This run uses the IHP SG13G2 PDK with a modified .lib file. The gates' delay, capacitance and power values were changed, so the results differ from those of the original IHP SG13G2. The other PDK files (.lef, .gds, wire RC) are unchanged.

===== config.mk =====
export PLATFORM = ihp-sg13g2
export DESIGN_NAME = uart_word_serializer
export DESIGN_NICKNAME = d
export VERILOG_FILES = /design/src/rtl/uart_word_serializer_pkg.sv /design/src/rtl/uart_word_serializer.sv
export SDC_FILE = /design/constraint.sdc
export NUM_CORES = 1
export LEC_CHECK = 0
export ABC_AREA = 1
export BUFFER_PORTS_ARGS = -buffer_cell sg13g2_buf_2
export CAP_MARGIN = 20
export CORE_MARGIN = 17
export CORE_UTILIZATION = 60
export DETAILED_ROUTE_END_ITERATION = 10
export GPL_TIMING_DRIVEN = 0
export LIB_FILES = /design/modified/sg13g2_stdcell_typ_1p20V_25C.lib
export PLACE_DENSITY = 0.87
export SLEW_MARGIN = 20
export SYNTH_ARGS = -nofsm -noshare
export SYNTH_HDL_FRONTEND = slang
export SYNTH_SLANG_ARGS = --single-unit

===== constraint.sdc =====
create_clock -name clk -period 3.75 [get_ports clk]
set_input_delay 0.375 -clock clk [delete_from_list [all_inputs] [get_ports clk]]
set_output_delay 0.375 -clock clk [all_outputs]
set_load 0.03 [all_outputs]

===== src/rtl/uart_word_serializer_pkg.sv =====
// Shared definitions for the UART word serializer and the receiver-side
// deframer: FSM state encoding, default framing byte and byte-index width.
package uart_word_serializer_pkg;

  // IDLE      : waiting for a word, word_ready high
  // LOAD      : TxD_Data holds the current byte, waiting for the transmitter to be free
  // WAIT_BUSY : start pulse issued, waiting for the transmitter to acknowledge with busy
  // WAIT_DONE : transmitter is shifting the byte out, waiting for busy to drop
  typedef enum logic [1:0] {
    IDLE      = 2'd0,
    LOAD      = 2'd1,
    WAIT_BUSY = 2'd2,
    WAIT_DONE = 2'd3
  } ser_state_t;

  localparam logic [7:0] DEFAULT_SYNC_BYTE = 8'hA5;

  // Wide enough for a sync byte plus eight payload bytes (index 0..8).
  localparam int IDX_W = 4;

endpackage


===== src/rtl/uart_word_serializer.sv =====
// uart_word_serializer
//   Takes one multi-byte word from the correlator control logic and feeds it,
//   optionally preceded by a sync byte, byte by byte (MSB first) into a UART
//   transmitter that exposes a start pulse / busy interface.
//
// Ports
//   clk          system clock, rising edge
//   rst          asynchronous active-low reset (shared with the transmitter)
//   word_valid   upstream word available
//   word_data    payload word, byte [W-1:W-8] sent first
//   word_ready   serializer idle and able to take a word
//   tx_busy      transmitter busy
//   TxD_Start    one-cycle start pulse to the transmitter
//   TxD_Data     byte presented to the transmitter (registered)
//   sending      a word is in flight
//   err_timeout  sticky: some start pulse was not acknowledged in time
//   state_dbg    current FSM state, for observation only
//
// Handshake: a word transfers on a rising edge where word_valid and
// word_ready are both high. word_ready is a register that is high exactly
// while the FSM is in IDLE; it does not depend on word_valid. word_data is
// copied into the holding register on that edge and never sampled again,
// so the upstream may change it as soon as the transfer has happened.
module uart_word_serializer
  import uart_word_serializer_pkg::*;
#(
  parameter int         WORD_BYTES = 4,
  parameter int         SYNC_EN    = 1,
  parameter logic [7:0] SYNC_BYTE  = DEFAULT_SYNC_BYTE,
  parameter int         BUSY_TMO   = 16
) (
  input  logic                    clk,
  input  logic                    rst,
  input  logic                    word_valid,
  input  logic [8*WORD_BYTES-1:0] word_data,
  output logic                    word_ready,
  input  logic                    tx_busy,
  output logic                    TxD_Start,
  output logic [7:0]              TxD_Data,
  output logic                    sending,
  output logic                    err_timeout,
  output ser_state_t              state_dbg
);

  localparam int W        = 8 * WORD_BYTES;
  localparam int SYNC_OFS = (SYNC_EN != 0) ? 1 : 0;
  localparam int N        = WORD_BYTES + SYNC_OFS;
  localparam int TMO_W    = $clog2(BUSY_TMO);

  localparam logic [IDX_W-1:0] LAST_IDX = IDX_W'(N - 1);
  localparam logic [TMO_W-1:0] TMO_LAST = TMO_W'(BUSY_TMO - 1);

  ser_state_t       state_q, state_d;
  logic [W-1:0]     hold_q, hold_d;
  logic [IDX_W-1:0] idx_q, idx_d;
  logic [TMO_W-1:0] tmo_q, tmo_d;
  logic             err_d;
  logic [7:0]       data_d;
  logic             start;

  // Byte k of the outgoing sequence: sync byte first (when enabled), then
  // payload bytes from the most significant down.
  function automatic logic [7:0] pick_byte(input logic [W-1:0] word,
                                           input logic [IDX_W-1:0] k);
    logic [7:0] b;
    b = 8'h00;
    if (SYNC_OFS == 1 && k == '0) begin
      b = SYNC_BYTE;
    end else begin
      for (int i = 0; i < WORD_BYTES; i++) begin
        if (int'(k) == i + SYNC_OFS) b = word[8*(WORD_BYTES-1-i) +: 8];
      end
    end
    return b;
  endfunction

  always_comb begin
    state_d = state_q;
    hold_d  = hold_q;
    idx_d   = idx_q;
    tmo_d   = tmo_q;
    err_d   = err_timeout;
    start   = 1'b0;
    case (state_q)
      IDLE: begin
        if (word_valid && word_ready) begin
          hold_d  = word_data;
          idx_d   = '0;
          state_d = LOAD;
        end
      end
      LOAD: begin
        // Pulse is gated by busy in the same cycle so it can never overlap it.
        if (!tx_busy) begin
          start   = 1'b1;
          tmo_d   = '0;
          state_d = WAIT_BUSY;
        end
      end
      WAIT_BUSY: begin
        if (tx_busy) begin
          state_d = WAIT_DONE;
        end else if (tmo_q == TMO_LAST) begin
          // Pulse was lost; going back to LOAD re-issues the same byte.
          err_d   = 1'b1;
          state_d = LOAD;
        end else begin
          tmo_d = tmo_q + 1'b1;
        end
      end
      WAIT_DONE: begin
        if (!tx_busy) begin
          if (idx_q == LAST_IDX) begin
            state_d = IDLE;
          end else begin
            idx_d   = idx_q + 1'b1;
            state_d = LOAD;
          end
        end
      end
      default: state_d = IDLE;
    endcase

    // Load the byte register on entry to LOAD; it then holds through WAIT_DONE.
    data_d = TxD_Data;
    if (state_d == LOAD) data_d = pick_byte(hold_d, idx_d);
  end

  always_ff @(posedge clk or negedge rst) begin
    if (!rst) begin
      state_q     <= IDLE;
      hold_q      <= '0;
      idx_q       <= '0;
      tmo_q       <= '0;
      err_timeout <= 1'b0;
      TxD_Data    <= 8'h00;
      word_ready  <= 1'b1;
      sending     <= 1'b0;
    end else begin
      state_q     <= state_d;
      hold_q      <= hold_d;
      idx_q       <= idx_d;
      tmo_q       <= tmo_d;
      err_timeout <= err_d;
      TxD_Data    <= data_d;
      word_ready  <= (state_d == IDLE);
      sending     <= (state_d != IDLE);
    end
  end

  assign TxD_Start = start;
  assign state_dbg = state_q;

endmodule


===== ihp-sg13g2_excerpts/config.mk =====
# From ihp-sg13g2/config.mk (excerpt)
# A value set with ?= is a default, which the design's own settings replace.
export DONT_USE_CELLS += \
sg13g2_lgcp_1 \
sg13g2_sighold \
sg13g2_slgcp_1 \
sg13g2_dfrbp_2
export IO_PLACER_V ?= Metal2
export IO_PLACER_H ?= Metal3
export CORE_MARGIN ?= 17.5
export PLACE_DENSITY ?= 0.65
export MIN_ROUTING_LAYER    ?= Metal2
export MAX_ROUTING_LAYER    ?= Metal5

===== ihp-sg13g2_excerpts/tech.lef =====
# From ihp-sg13g2/lef/sg13g2_tech.lef (excerpt)
LAYER Metal2
  TYPE ROUTING ;
  DIRECTION VERTICAL ;
  PITCH 0.48 ;
  WIDTH 0.20 ;
END Metal2
LAYER Metal3
  TYPE ROUTING ;
  DIRECTION HORIZONTAL ;
  PITCH 0.42 ;
  WIDTH 0.20 ;
END Metal3
LAYER Metal4
  TYPE ROUTING ;
  DIRECTION VERTICAL ;
  PITCH 0.48 ;
  WIDTH 0.20 ;
END Metal4
LAYER Metal5
  TYPE ROUTING ;
  DIRECTION HORIZONTAL ;
  PITCH 0.42 ;
  WIDTH 0.20 ;
END Metal5
# From ihp-sg13g2/lef/sg13g2_stdcell.lef (excerpt)
SITE CoreSite
  CLASS CORE ;
  SIZE 0.48 BY 3.78 ;
END CoreSite

===== ihp-sg13g2_excerpts/setRC.tcl =====
# From ihp-sg13g2/setRC.tcl (excerpt)
# Resistance in kohm and capacitance in pF, per um of wire. Final timing uses extracted values instead.
set_layer_rc -layer Metal2 -resistance 2.53519E-03 -capacitance 1.69121E-04
set_layer_rc -layer Metal3 -resistance 1.54329E-03 -capacitance 1.82832E-04
set_layer_rc -layer Metal4 -resistance 6.31424E-04 -capacitance 1.66454E-04
set_layer_rc -layer Metal5 -resistance 6.84051E-04 -capacitance 8.57431E-05
set_wire_rc -signal -resistance 2.07259E-03 -capacitance 1.73072E-04
set_wire_rc -clock -resistance 2.48603E-03 -capacitance 1.44812E-04

===== ihp-sg13g2_excerpts/modified/cells.lib =====
/* modified .lib: these are not the original PDK's values */
/* Excerpt of the modified library that the flow read. It holds, for a selection of cell families,
   the type with the most total area after synthesis of run 1. It also covers part of the worst
   setup path after layout of run 1. Delay tables are given for some arcs of that path, cut to the
   rows and columns near its slews and loads. Further tables are examples, with their first few
   index points only. Everything else is left out. */
/* /design/modified/sg13g2_stdcell_typ_1p20V_25C.lib (modified) */
library (sg13g2_stdcell_typ_1p20V_25C) {
  delay_model : table_lookup;
  capacitive_load_unit (1,pf);
  leakage_power_unit : "1pW";
  time_unit : "1ns";
  voltage_unit : "1V";
  input_threshold_pct_fall : 50;
  input_threshold_pct_rise : 50;
  nom_voltage : 1.2;
  output_threshold_pct_fall : 50;
  output_threshold_pct_rise : 50;
  slew_lower_threshold_pct_fall : 20;
  slew_lower_threshold_pct_rise : 20;
  slew_upper_threshold_pct_fall : 80;
  slew_upper_threshold_pct_rise : 80;
  power_lut_template (POWER_7x7ds1) {
    variable_1 : input_transition_time;
    variable_2 : total_output_net_capacitance;
  }
  lu_table_template (TIMING_DELAY_7x7ds1) {
    variable_1 : input_net_transition;
    variable_2 : total_output_net_capacitance;
  }
  power_lut_template (passive_POWER_7x1ds1) {
    variable_1 : input_transition_time;
  }
  cell (sg13g2_a21oi_2) {
    area : 14.5152;
    cell_leakage_power : 297.63;
    pin (Y) {
      direction : "output";
      function : "!((A1*A2)+B1)";
      max_capacitance : 0.6;
      timing () {
        related_pin : "A1";
        timing_sense : negative_unate;
        timing_type : combinational;
        cell_fall (TIMING_DELAY_7x7ds1) {
          index_1 ("0.0186, 0.0966");
          index_2 ("0.001, 0.0468");
          values ( \
            "0.0357336, 0.132293", \
            "0.0630867, 0.173903" \
          );
        }
      }
    }
    pin (A1) {
      direction : "input";
      capacitance : 0.00546426;
      rise_capacitance : 0.00541262;
      fall_capacitance : 0.00551588;
    }
    pin (A2) {
      direction : "input";
      capacitance : 0.00571546;
      rise_capacitance : 0.00580108;
      fall_capacitance : 0.00562985;
    }
    pin (B1) {
      direction : "input";
      capacitance : 0.0053017;
      rise_capacitance : 0.00543475;
      fall_capacitance : 0.00516865;
    }
  }
  cell (sg13g2_and2_2) {
    area : 10.8864;
    cell_leakage_power : 296.551;
    pin (X) {
      direction : "output";
      function : "(A*B)";
      max_capacitance : 0.6;
      timing () {
        related_pin : "A";
        timing_sense : positive_unate;
        timing_type : combinational;
        cell_rise (TIMING_DELAY_7x7ds1) {
          index_1 ("0.0186, 0.0966, 0.174");
          index_2 ("0.001, 0.0468, 0.078");
          values ( \
            "0.0640229, 0.124727, 0.159054", \
            "0.0923848, 0.153746, 0.188072", \
            "0.112684, 0.17553, 0.209942" \
          );
        }
      }
    }
    pin (A) {
      direction : "input";
      capacitance : 0.00340178;
      rise_capacitance : 0.00340714;
      fall_capacitance : 0.0033964;
    }
    pin (B) {
      direction : "input";
      capacitance : 0.00342131;
      rise_capacitance : 0.00349929;
      fall_capacitance : 0.00334334;
    }
  }
  cell (sg13g2_buf_1) {
    area : 7.2576;
    pin (X) {
      direction : "output";
      function : "A";
      max_capacitance : 0.3;
      timing () {
        related_pin : "A";
        timing_sense : positive_unate;
        timing_type : combinational;
        cell_fall (TIMING_DELAY_7x7ds1) {
          index_1 ("0.0186, 0.0966, 0.174");
          index_2 ("0.039, 0.0648");
          values ( \
            "0.142774, 0.200168", \
            "0.177085, 0.234525", \
            "0.198522, 0.256115" \
          );
        }
      }
    }
    pin (A) {
      direction : "input";
      capacitance : 0.00330455;
      rise_capacitance : 0.00334739;
      fall_capacitance : 0.00326171;
    }
  }
  cell (sg13g2_buf_8) {
    area : 23.5872;
    cell_leakage_power : 713.471;
    pin (X) {
      direction : "output";
      function : "A";
      max_capacitance : 2.4;
    }
    pin (A) {
      direction : "input";
      capacitance : 0.012506;
      rise_capacitance : 0.0127149;
      fall_capacitance : 0.0122972;
    }
  }
  cell (sg13g2_dfrbpq_1) {
    area : 48.9888;
    cell_leakage_power : 1153.77;
    pin (Q) {
      direction : "output";
      function : "IQ";
      max_capacitance : 0.3;
      timing () {
        related_pin : "CLK";
        timing_sense : non_unate;
        timing_type : rising_edge;
        cell_fall (TIMING_DELAY_7x7ds1) {
          index_1 ("0.0186, 0.0966");
          index_2 ("0.0234, 0.039");
          values ( \
            "0.263489, 0.307101", \
            "0.311035, 0.35482" \
          );
        }
      }
    }
    pin (CLK) {
      direction : "input";
      capacitance : 0.00268659;
      rise_capacitance : 0.00288027;
      fall_capacitance : 0.00246063;
      internal_power () {
        rise_power (passive_POWER_7x1ds1) {
          index_1 ("0.0186, 0.0966");
          values ( \
            "0.0100526, 0.00970106" \
          );
        }
      }
    }
    pin (D) {
      direction : "input";
      capacitance : 0.00137703;
      rise_capacitance : 0.00136724;
      fall_capacitance : 0.00138683;
    }
    pin (RESET_B) {
      direction : "input";
      capacitance : 0.00493406;
      rise_capacitance : 0.00494369;
      fall_capacitance : 0.00492603;
    }
    ff (IQ,IQN) {
      clear : "RESET_B'";
      clocked_on : "CLK";
      next_state : "D";
    }
  }
  cell (sg13g2_inv_1) {
    area : 5.4432;
    cell_leakage_power : 66.7834;
    pin (Y) {
      direction : "output";
      function : "!(A)";
      max_capacitance : 0.3;
      timing () {
        related_pin : "A";
        timing_sense : negative_unate;
        timing_type : combinational;
        cell_fall (TIMING_DELAY_7x7ds1) {
          index_1 ("0.0966, 0.174");
          index_2 ("0.001, 0.0234, 0.039");
          values ( \
            "0.0448431, 0.13317, 0.175695", \
            "0.0569597, 0.171641, 0.221674" \
          );
        }
      }
    }
    pin (A) {
      direction : "input";
      capacitance : 0.00346961;
      rise_capacitance : 0.00353223;
      fall_capacitance : 0.00340701;
    }
  }
  cell (sg13g2_mux2_1) {
    area : 18.144;
    cell_leakage_power : 369.509;
    pin (X) {
      direction : "output";
      function : "(!S*A0)+(S*A1)";
      max_capacitance : 0.3;
      timing () {
        related_pin : "A0";
        timing_sense : positive_unate;
        timing_type : combinational;
        cell_rise (TIMING_DELAY_7x7ds1) {
          index_1 ("0.0186, 0.0966, 0.174");
          index_2 ("0.001, 0.0234, 0.039");
          values ( \
            "0.0645429, 0.122237, 0.158501", \
            "0.0935559, 0.151521, 0.187865", \
            "0.113299, 0.171994, 0.208454" \
          );
        }
      }
      internal_power () {
        related_pin : "S";
        rise_power (POWER_7x7ds1) {
          index_1 ("0.0186, 0.0966");
          index_2 ("0.001, 0.0234");
          values ( \
            "0.00735218, 0.00766047", \
            "0.0072782, 0.00757085" \
          );
        }
      }
    }
    pin (A0) {
      direction : "input";
      capacitance : 0.00275274;
      rise_capacitance : 0.00279478;
      fall_capacitance : 0.0027107;
    }
    pin (A1) {
      direction : "input";
      capacitance : 0.00285576;
      rise_capacitance : 0.00289763;
      fall_capacitance : 0.0028139;
    }
    pin (S) {
      direction : "input";
      capacitance : 0.00499981;
      rise_capacitance : 0.00504562;
      fall_capacitance : 0.00495399;
    }
  }
  cell (sg13g2_nand2_1) {
    area : 7.2576;
    pin (Y) {
      direction : "output";
      function : "!(A*B)";
      max_capacitance : 0.3;
      timing () {
        related_pin : "B";
        timing_sense : negative_unate;
        timing_type : combinational;
        cell_fall (TIMING_DELAY_7x7ds1) {
          index_1 ("0.0966, 0.174");
          index_2 ("0.001, 0.0234, 0.039");
          values ( \
            "0.0513372, 0.141952, 0.197394", \
            "0.0636152, 0.168869, 0.227042" \
          );
        }
      }
    }
    pin (A) {
      direction : "input";
      capacitance : 0.00308795;
      rise_capacitance : 0.00313257;
      fall_capacitance : 0.00304332;
    }
    pin (B) {
      direction : "input";
      capacitance : 0.00318659;
      rise_capacitance : 0.00331275;
      fall_capacitance : 0.00306041;
    }
  }
  cell (sg13g2_nand3_1) {
    area : 9.072;
    cell_leakage_power : 156.933;
    pin (Y) {
      direction : "output";
      function : "!(A*B*C)";
      max_capacitance : 0.3;
      internal_power () {
        related_pin : "C";
        rise_power (POWER_7x7ds1) {
          index_1 ("0.0186, 0.0966");
          index_2 ("0.001, 0.0234, 0.039");
          values ( \
            "0.00144359, 0.00145091, 0.00142659", \
            "0.00131327, 0.00138541, 0.00138186" \
          );
        }
      }
    }
    pin (A) {
      direction : "input";
      capacitance : 0.00308135;
      rise_capacitance : 0.00311984;
      fall_capacitance : 0.00304287;
    }
    pin (B) {
      direction : "input";
      capacitance : 0.00322015;
      rise_capacitance : 0.00333295;
      fall_capacitance : 0.00310735;
    }
    pin (C) {
      direction : "input";
      capacitance : 0.00318771;
      rise_capacitance : 0.00331727;
      fall_capacitance : 0.00305816;
    }
  }
  cell (sg13g2_nor2_1) {
    area : 7.2576;
    cell_leakage_power : 169.993;
    pin (Y) {
      direction : "output";
      function : "!(A+B)";
      max_capacitance : 0.3;
      timing () {
        related_pin : "A";
        timing_sense : negative_unate;
        timing_type : combinational;
        cell_rise (TIMING_DELAY_7x7ds1) {
          index_1 ("0.0186, 0.0966, 0.174");
          index_2 ("0.001, 0.0234");
          values ( \
            "0.0390115, 0.160813", \
            "0.0610179, 0.189757", \
            "0.0729752, 0.215012" \
          );
        }
      }
    }
    pin (A) {
      direction : "input";
      capacitance : 0.00440899;
      rise_capacitance : 0.00436766;
      fall_capacitance : 0.00445031;
    }
    pin (B) {
      direction : "input";
      capacitance : 0.00423264;
      rise_capacitance : 0.00433952;
      fall_capacitance : 0.00412574;
    }
  }
  cell (sg13g2_o21ai_1) {
    area : 9.072;
    cell_leakage_power : 173.497;
    pin (Y) {
      direction : "output";
      function : "!((A1+A2)*B1)";
      max_capacitance : 0.3;
      timing () {
        related_pin : "A2";
        timing_sense : negative_unate;
        timing_type : combinational;
        cell_rise (TIMING_DELAY_7x7ds1) {
          index_1 ("0.0186, 0.0966, 0.174, 0.3294");
          index_2 ("0.001, 0.0234");
          values ( \
            "0.0491264, 0.181746", \
            "0.0738338, 0.211673", \
            "0.0911753, 0.240908", \
            "0.116194, 0.295253" \
          );
        }
      }
    }
    pin (A1) {
      direction : "input";
      capacitance : 0.00418072;
      rise_capacitance : 0.00429558;
      fall_capacitance : 0.00406586;
    }
    pin (A2) {
      direction : "input";
      capacitance : 0.00414234;
      rise_capacitance : 0.00437415;
      fall_capacitance : 0.00391054;
    }
    pin (B1) {
      direction : "input";
      capacitance : 0.00397994;
      rise_capacitance : 0.00409153;
      fall_capacitance : 0.00386835;
    }
  }
  cell (sg13g2_xnor2_1) {
    area : 14.5152;
    cell_leakage_power : 235.668;
    pin (Y) {
      direction : "output";
      function : "!(A^B)";
      max_capacitance : 0.3;
      timing () {
        related_pin : "A";
        timing_sense : non_unate;
        timing_type : combinational;
        cell_rise (TIMING_DELAY_7x7ds1) {
          index_1 ("0.0186, 0.0966");
          index_2 ("0.001, 0.0234");
          values ( \
            "0.0511323, 0.17523", \
            "0.0770215, 0.205468" \
          );
        }
      }
    }
    pin (A) {
      direction : "input";
      capacitance : 0.00781429;
      rise_capacitance : 0.00786042;
      fall_capacitance : 0.00776815;
    }
    pin (B) {
      direction : "input";
      capacitance : 0.00707275;
      rise_capacitance : 0.00710236;
      fall_capacitance : 0.00704314;
    }
  }
}

Results with the modified .lib:
# --- Cells and area after synthesis of run 1, for the excerpt's cell types ---
synth_cells_by_type:
  columns: ["cell_type", "count", "area_um2"]
  rows:
  - ["dfrbpq_1", 53, 2596.4]
  - ["mux2_1", 28, 508.0]
  - ["nand3_1", 26, 235.9]
  - ["nor2_1", 32, 232.2]
  - ["nand2_1", 23, 166.9]
  - ["inv_1", 20, 108.9]
  - ["o21ai_1", 10, 90.7]
  - ["a21oi_2", 4, 58.1]
  - ["buf_8", 2, 47.2]
  - ["xnor2_1", 1, 14.5]
  - ["and2_2", 1, 10.9]
  - ["types not in the excerpt (14)", 51, 522.5]
  - ["all cells", 251, 4592.2]

# --- Slew, load and delay along the final worst setup path of run 1 ---
# With extracted wires. A load is pins plus wire; the timer also models wire resistance, so a delay can differ from the table's value at that load.
layout_launch:
  kind: "register -> register"
  launch_clk_at_ns: 0.2518
layout_arcs:
  columns: ["cell_type", "pins", "edges", "wire_delay_in_ns", "input_transition_ns", "fanout", "load_pF", "arc_delay_ns"]
  rows:
  - ["dfrbpq_1", "CLK->Q", "rise->fall", 0.0000, 0.0463, 5, 0.0264, 0.2887]
  - ["nor2_2", "A->Y", "fall->rise", 0.0003, 0.1093, 2, 0.0113, 0.0928]
  - ["nand3_1", "A->Y", "rise->fall", 0.0000, 0.0683, 4, 0.0240, 0.1779]
  - ["buf_4", "A->X", "fall->fall", 0.0002, 0.1841, 3, 0.0157, 0.1375]
  - ["buf_1", "A->X", "fall->fall", 0.0001, 0.0331, 8, 0.0467, 0.1658]
  - ["buf_4", "A->X", "fall->fall", 0.0010, 0.1489, 3, 0.0194, 0.1296]
  - ["buf_1", "A->X", "fall->fall", 0.0003, 0.0337, 8, 0.0550, 0.1845]
  - ["o21ai_1", "A2->Y", "fall->rise", 0.0008, 0.1741, 1, 0.0073, 0.1334]
  - ["inv_1", "A->Y", "rise->fall", 0.0001, 0.1046, 2, 0.0121, 0.0912]
  - ["o21ai_1", "A2->Y", "fall->rise", 0.0003, 0.0670, 1, 0.0093, 0.1150]
  - ["nand2_1", "B->Y", "rise->fall", 0.0001, 0.1069, 1, 0.0057, 0.0724]
  - ["nor2_1", "A->Y", "fall->rise", 0.0001, 0.0445, 1, 0.0063, 0.0756]
  - ["a21oi_2", "A1->Y", "rise->fall", 0.0000, 0.0658, 1, 0.0031, 0.0572]
layout_capture:
  t_arrival_ns: 1.9767
  required_ns: 3.8604
  slack_ns: 1.8837

Results with the modified .lib:
==> results.toml, run 1 <==
[outcome]
run_status = "completed"

[cells_and_area]
fraction_of_final_layout_cells_with_drive_strength_greater_than_1_pct = 25.8
insertedDiodeCount = 0
design_area_um2 = 5320
fillerInstances = 335
syn_to_final_growth_pct = 15.8
finalNetCount = 365

[timing]
fanout_violations = 0
layout_worst_path_cycle_share_pct = 49.8
worst-slew-pin-transition_ps = 323
fin_worst_skew_ps = 4.34
timing.final.setup_violations = 0
final_max_slew_viol_count = 0
slew_hr_pct = 87.1
grt_setup_unrepaired = "false"
report.final.hold_viol_count = 0
max_freq_ghz = 0.536
setup_tns_ps = 0
min_period_ps = 1870

[route]
dr.first_iter.drc_count = 115
first_pass_iters = 4
dr_total_vias = 1953
ant_nets = 0
drt-total-wl_um = 8390
vias_per_cell = 5.92
drc = 0
wire_per_inst_um = 25.4

[synth]
synth_largest_type_area_fraction_pct = 56.5
synth.ff_latch_count = 53
ys_warn_count = 1
syn_area_um2 = 4590
synthesis.nets = 287
synthTopCellsByArea = "sg13g2_dfrbpq_1, sg13g2_mux2_1, sg13g2_nand3_1"
ys_types = 25
synth.avg_cell_area_um2 = 18.3
synth.yosys.seq_area_share_pct = 56.5
post_synth_inst_count = 251
synth_largest_area_cell = "sg13g2_dfrbpq_1"

[floorplan]
start_util_pct = 63.6
std_cell_rows = 22
floorplan.die.height_um = 121
fp.coreArea_um2 = 7220
design.die.area_um2 = 14800
boundaryPins = 50
nWellTaps = 0
die_w_um = 121

[global_route]
grt_first_pass_wirelength_um = 13000
pin_count_of_the_biggest_net_entering_global_routing = 9
first_global_vias = 2010
remaining_global_route_overflow = 0
antenna_found_initial = 0
groute.usage.overall_pct = 8.29

[setup_path]
sort_of_element_at_the_end_of_the_critical_path = "flip-flop"
worst_path_fanout_max = 8
timing.critical_path.arrival_ps = 1980
worstPathRequired_ps = 3860
crit_type = "reg -> reg"
timing.critical_path.from_type = "flip-flop"

[placement]
dp.final_hpwl_um = 6700
detailed_place.area_um2 = 5170
port_buffers = 49
gp_routability_congestion = 0.487

[run]
max_cap_check_violation_count = 0

[power_and_ir_drop]
power.ir.vdd_worst_mv = 3.45
power.density_nw_per_um2 = 397
total_leakage_power_nw = 210

[clocking]
clkSlewWorstSetupHoldPaths_ps = 50
cts-htree-levels = 3
post_cts.repair.setup_buffers = 0
tritoncts.num_buffers = 9
clk_root_buffer_cell = "sg13g2_buf_4"
hold_buffers = 0
max-clock-path-buffers = 2
tritoncts = "done"
clock-sinks = 53
clk_latency_ps = 260
post_cts_resize_count = 0

[min_path]
holdCritPathClass = "in -> reg"
logic make-up (layout without fill, tap and decap cells):
logic type,Yosys count,count (layout),synth area share [%]
muxes,28,28,11.1
and+or+nand+nor,118,118,22.2
buffers and inverters,33,112,5.81
AOI/OAI and AO/OA,18,18,4.11
xor gates and xnor gates,1,1,0.316
DFF,53,53,56.5
layout make-up:
cell class                 count  area [um^2]  share of cell area (%)
sequential                    53         2600                    48.8
multi-input combinational    165         1730                    32.5
timing repair buffer          67          575                    10.8
clock buffer                  12          152                    2.86
inverter                      25          149                    2.80
buffer                         8          118                    2.22
sequential cells by signal, indices dropped and copies added (netlist names):
name / count
state_dbg: 2
err_timeout: 1
word_ready: 1
sending: 1
idx_q: 4
TxD_Data: 8
hold_q: 32
tmo_q: 4
final timing paths:
check                                   startpoint                 endpoint  slack [ps]  depth (start not counted)
min                                  word_data[11]     hold_q[11]$_DFF_PN0_         310                          2
min reg2reg                err_timeout$_DFFE_PN0P_  err_timeout$_DFFE_PN0P_         360                          1
max reg2reg                 state_dbg[0]$_DFF_PN0_  TxD_Data[5]$_DFFE_PN0P_        1880                         12
min in group asynchronous                      rst     tmo_q[3]$_DFFE_PN0P_         680                          3
max                         state_dbg[0]$_DFF_PN0_  TxD_Data[5]$_DFFE_PN0P_        1880                         12
max in group asynchronous                      rst     hold_q[24]$_DFF_PN0_        2680                          4
worst max-delay path, stage by stage, from the launching register on:
cell	delay [ps]
sg13g2_dfrbpq_1	290
sg13g2_nor2_2	90
sg13g2_nand3_1	180
sg13g2_buf_4	140
sg13g2_buf_1	170
sg13g2_buf_4	130
sg13g2_buf_1	180
sg13g2_o21ai_1	130
sg13g2_inv_1	90
sg13g2_o21ai_1	110
sg13g2_nand2_1	70
sg13g2_nor2_1	80
sg13g2_a21oi_2	60
layout by cell type, fill, tap and decap left out:
cell type,n
sg13g2_dfrbpq_1,53
sg13g2_buf_4,12
sg13g2_nor2b_1,5
sg13g2_a21oi_1,3
sg13g2_inv_4,1
sg13g2_nand3_1,26
sg13g2_mux2_1,28
sg13g2_o21ai_1,10
sg13g2_a21o_1,1
sg13g2_xnor2_1,1
sg13g2_buf_1,21
sg13g2_buf_2,52
sg13g2_inv_1,20
sg13g2_nand3b_1,1
sg13g2_nand2b_1,7
sg13g2_inv_2,4
sg13g2_nand4_1,13
sg13g2_and2_2,1
sg13g2_nor2_1,32
sg13g2_nor2_2,2
sg13g2_nand2_2,6
sg13g2_buf_8,2
sg13g2_nor3_1,1
sg13g2_a21oi_2,4
sg13g2_nand2_1,23
sg13g2_nor2b_2,1
layer usage:
metal   share of wire [%]  wire (um)  track usage [%]  vias to the layer above
Metal1                  -          -                -                     1034
Metal2                 57       4760             22.8                      863
Metal3                 40       3390             11.7                       54
Metal4                2.8        237                0                        2
Metal5              0.036          3                0                        -
synth_stat cells:
| cell | count |
|---|---|
| sg13g2_buf_8 | 2 |
| sg13g2_nand4_1 | 13 |
| sg13g2_nor2_2 | 2 |
| sg13g2_and2_2 | 1 |
| sg13g2_nand3_1 | 26 |
| sg13g2_mux2_1 | 28 |
| sg13g2_nand3b_1 | 1 |
| sg13g2_inv_2 | 4 |
| sg13g2_nor2b_2 | 1 |
| sg13g2_nand2_2 | 6 |
| sg13g2_xnor2_1 | 1 |
| sg13g2_a21o_1 | 1 |
| sg13g2_nand2_1 | 23 |
| sg13g2_a21oi_1 | 3 |
| sg13g2_nand2b_1 | 7 |
| sg13g2_dfrbpq_1 | 53 |
| sg13g2_o21ai_1 | 10 |
| sg13g2_inv_1 | 20 |
| sg13g2_nor2_1 | 32 |
| sg13g2_buf_4 | 3 |
| sg13g2_inv_4 | 1 |
| sg13g2_buf_2 | 3 |
| sg13g2_nor3_1 | 1 |
| sg13g2_nor2b_1 | 5 |
| sg13g2_a21oi_2 | 4 |
metrics by stage:
stage               hold WS (ps)  util, %  total power (W)  setup WS [ps]  instances
floorplan                    333        -          0.00165           2300        251
global placement             343     69.7          0.00183           2140        300
detailed placement           343     71.5          0.00190           1830        318
CTS                          301     73.6          0.00212           1860        330
global route                 287     73.6          0.00224           1660        330
finish                       312     73.6          0.00211           1880        330
where the power goes:
group	internal [W]	switching, W	total (W)
clock network	0.0000972	0.000122	0.000219
logic	0.000268	0.000513	0.000781
registers	0.00103	0.0000762	0.00111
total	0.00140	0.000711	0.00211
Note: power is estimated with default switching activity, not from simulation.
==> run 2: changes to the inputs <==
Settings changed: CORE_UTILIZATION 60 to 50, PLACE_DENSITY 0.87 to 0.77.
Clock period 3.75 ns to 1.52 ns, I/O delays scaled along.
Results with the modified .lib:
==> run 2 against run 1 <==
Setup slack got worse by 1800 ps. Total power increased to 2.6 times the previous value. Wire length shrank 1.5%. Sequential share of layout area down 2.3 points. Sequential cell count is the same. Design area grew 5.2%. First-iteration DRC count is 5.2% lower. Hold slack got worse by 220 ps. Largest cell class unchanged.
==> results.toml, run 2 (same netlist as run 1, synthesis figures left out) <==
[outcome]
run_status = "completed"

[cells_and_area]
fraction_of_final_layout_cells_with_drive_strength_greater_than_1_pct = 30.0
number_of_flip_flops_in_the_largest_register = 32
top_register = "hold_q"
layout.area.seq_um2 = 2600
largestRegisters = "hold_q x32, TxD_Data x8"
final_common_cell = "sg13g2_buf_2"
insertedDiodeCount = 0
finalNetCount = 385
most-common-layout-cells = "sg13g2_buf_2, sg13g2_dfrbpq_1, sg13g2_buf_1"
fillerInstances = 423
final_cells = 350
syn_to_final_growth_pct = 21.9
multi_input_area_um2 = 1750

[timing]
report.final.hold_viol_count = 0
worst-slew-pin-transition_ps = 232
min_period_ps = 1470
timing.final.setup_violations = 0
slew_hr_pct = 90.7
final_max_slew_viol_count = 0
fin_worst_skew_ps = 6.05
max_freq_ghz = 0.678
fanout_violations = 0
grt_setup_unrepaired = "true"
layout_worst_path_cycle_share_pct = 97.0

[route]
vias_per_cell = 5.74
drc = 0
ant_nets = 0
dr.first_iter.drc_count = 109
first_pass_iters = 4
wire_per_inst_um = 23.6
dr_total_vias = 2010
drt-total-wl_um = 8260

[clocking]
clk_root_buffer_cell = "sg13g2_buf_4"
clock-sinks = 53
clk_latency_ps = 250
cts-htree-levels = 3
max-clock-path-buffers = 2
clkSlewWorstSetupHoldPaths_ps = 50
hold_buffers = 0
tritoncts = "done"
tritoncts.num_buffers = 9

[global_route]
groute.layer.metal2.usage_pct = 16.9
grt_use_metal4_pct = 0
groute.usage.overall_pct = 6.77
metal3_track_demand_over_resource_pct = 10.9
antenna_found_initial = 0
first_global_vias = 2039
grt_first_pass_wirelength_um = 12600
remaining_global_route_overflow = 0
pin_count_of_the_biggest_net_entering_global_routing = 9
grt-busiest-layer = "Metal2"

[floorplan]
std_cell_rows = 24
die_w_um = 130
start_util_pct = 53.0
nWellTaps = 0
design.die.area_um2 = 16900
boundaryPins = 50
fp.coreArea_um2 = 8670
floorplan.die.height_um = 130

[power_and_ir_drop]
total_leakage_power_nw = 300
tot_pwr_w = 0.00543
power.density_nw_per_um2 = 970
power.ir.vdd_worst_mv = 8.24

[setup_path]
setup.worst_path.start = "state_dbg[0]$_DFF_PN0_"
timing.critical_path.from_type = "flip-flop"
worstPathRequired_ps = 1630
timing.rr.start = "state_dbg[0]$_DFF_PN0_"
worst_path_fanout_max = 8
crit_type = "reg -> reg"
timing.critical_path.arrival_ps = 1580
sort_of_element_at_the_end_of_the_critical_path = "flip-flop"

[placement]
gp_routability_congestion = 0.488
dp.final_hpwl_um = 6320
port_buffers = 49
post-place-cells = 318

[run]
max_cap_check_violation_count = 0

[min_path]
worst_min_path_start = "word_data[11]"
holdCritPathClass = "in -> reg"
-- run 2: per-layer routing --
layer / wire [um] / vias up
Metal1: - / 1082
Metal2: 4350 / 884
Metal3: 3680 / 44
Metal4: 223 / 0
Metal5: 0 / -
-- run 2: timing repair --
item | 4_1_cts | 5_1_grt
pin swaps | 2 | 14
cloned | 0 | 0
resized for setup | 15 | 18
setup buffers | 6 | 16
endpoints found under the setup margin | 16 | 8
endpoints found under the hold margin | 0 | 0
-- run 2: path summary, 6_finish.rpt --
check                      slack, ps  cells past startpoint                      end
max                               50                     14  TxD_Data[2]$_DFFE_PN0P_
min                               90                      2     hold_q[11]$_DFF_PN0_
max reg2reg                       50                     14  TxD_Data[2]$_DFFE_PN0P_
min reg2reg                      360                      1  err_timeout$_DFFE_PN0P_
max in group asynchronous        940                      3        sending$_DFF_PN0_
min in group asynchronous        290                      2       idx_q[3]$_DFF_PN0_
-- run 2: final cells by class --
cell class	count	area share, %
inverter	25	2.72
clock buffer	12	2.72
multi-input combinational	165	31.3
buffer	7	1.94
sequential	53	46.5
timing repair buffer	88	14.8
-- run 2: through the flow --
stage	worst slack, ps	hold slack [ps]	setup TNS [ps]	instance area, um^2	util [%]
6_report	45.8	89.7	0	5600	64.6
5_1_grt	-65.1	57.6	-275	5600	64.6
4_1_cts	6.83	76.6	0	5380	62.0
3_5_place_dp	-266	335	-1890	5170	59.6
3_3_place_gp	33.2	334	0	5040	58.1
2_1_floorplan	74.0	274	0	4590	-
-- run 2: worst max-delay path: stages (launching register included) --
cell	delay, ps
sg13g2_dfrbpq_2	260
sg13g2_nor2_2	70
sg13g2_nand3_1	110
sg13g2_buf_2	120
sg13g2_nand2_2	40
sg13g2_nand2_2	40
sg13g2_nand2_2	30
sg13g2_nand2_2	50
sg13g2_nor2b_2	130
sg13g2_buf_8	120
sg13g2_buf_16	70
sg13g2_nand4_1	100
sg13g2_nand2_1	60
sg13g2_inv_2	40
sg13g2_a21oi_2	60
-- run 2: report_power, final --
| group | switching (W) | total (W) | internal [W] |
|---|---|---|---|
| combinational | 0.00133 | 0.00216 | 0.000837 |
| sequential | 0.000174 | 0.00273 | 0.00256 |
| clock | 0.000295 | 0.000534 | 0.000240 |
| total | 0.00179 | 0.00543 | 0.00364 |
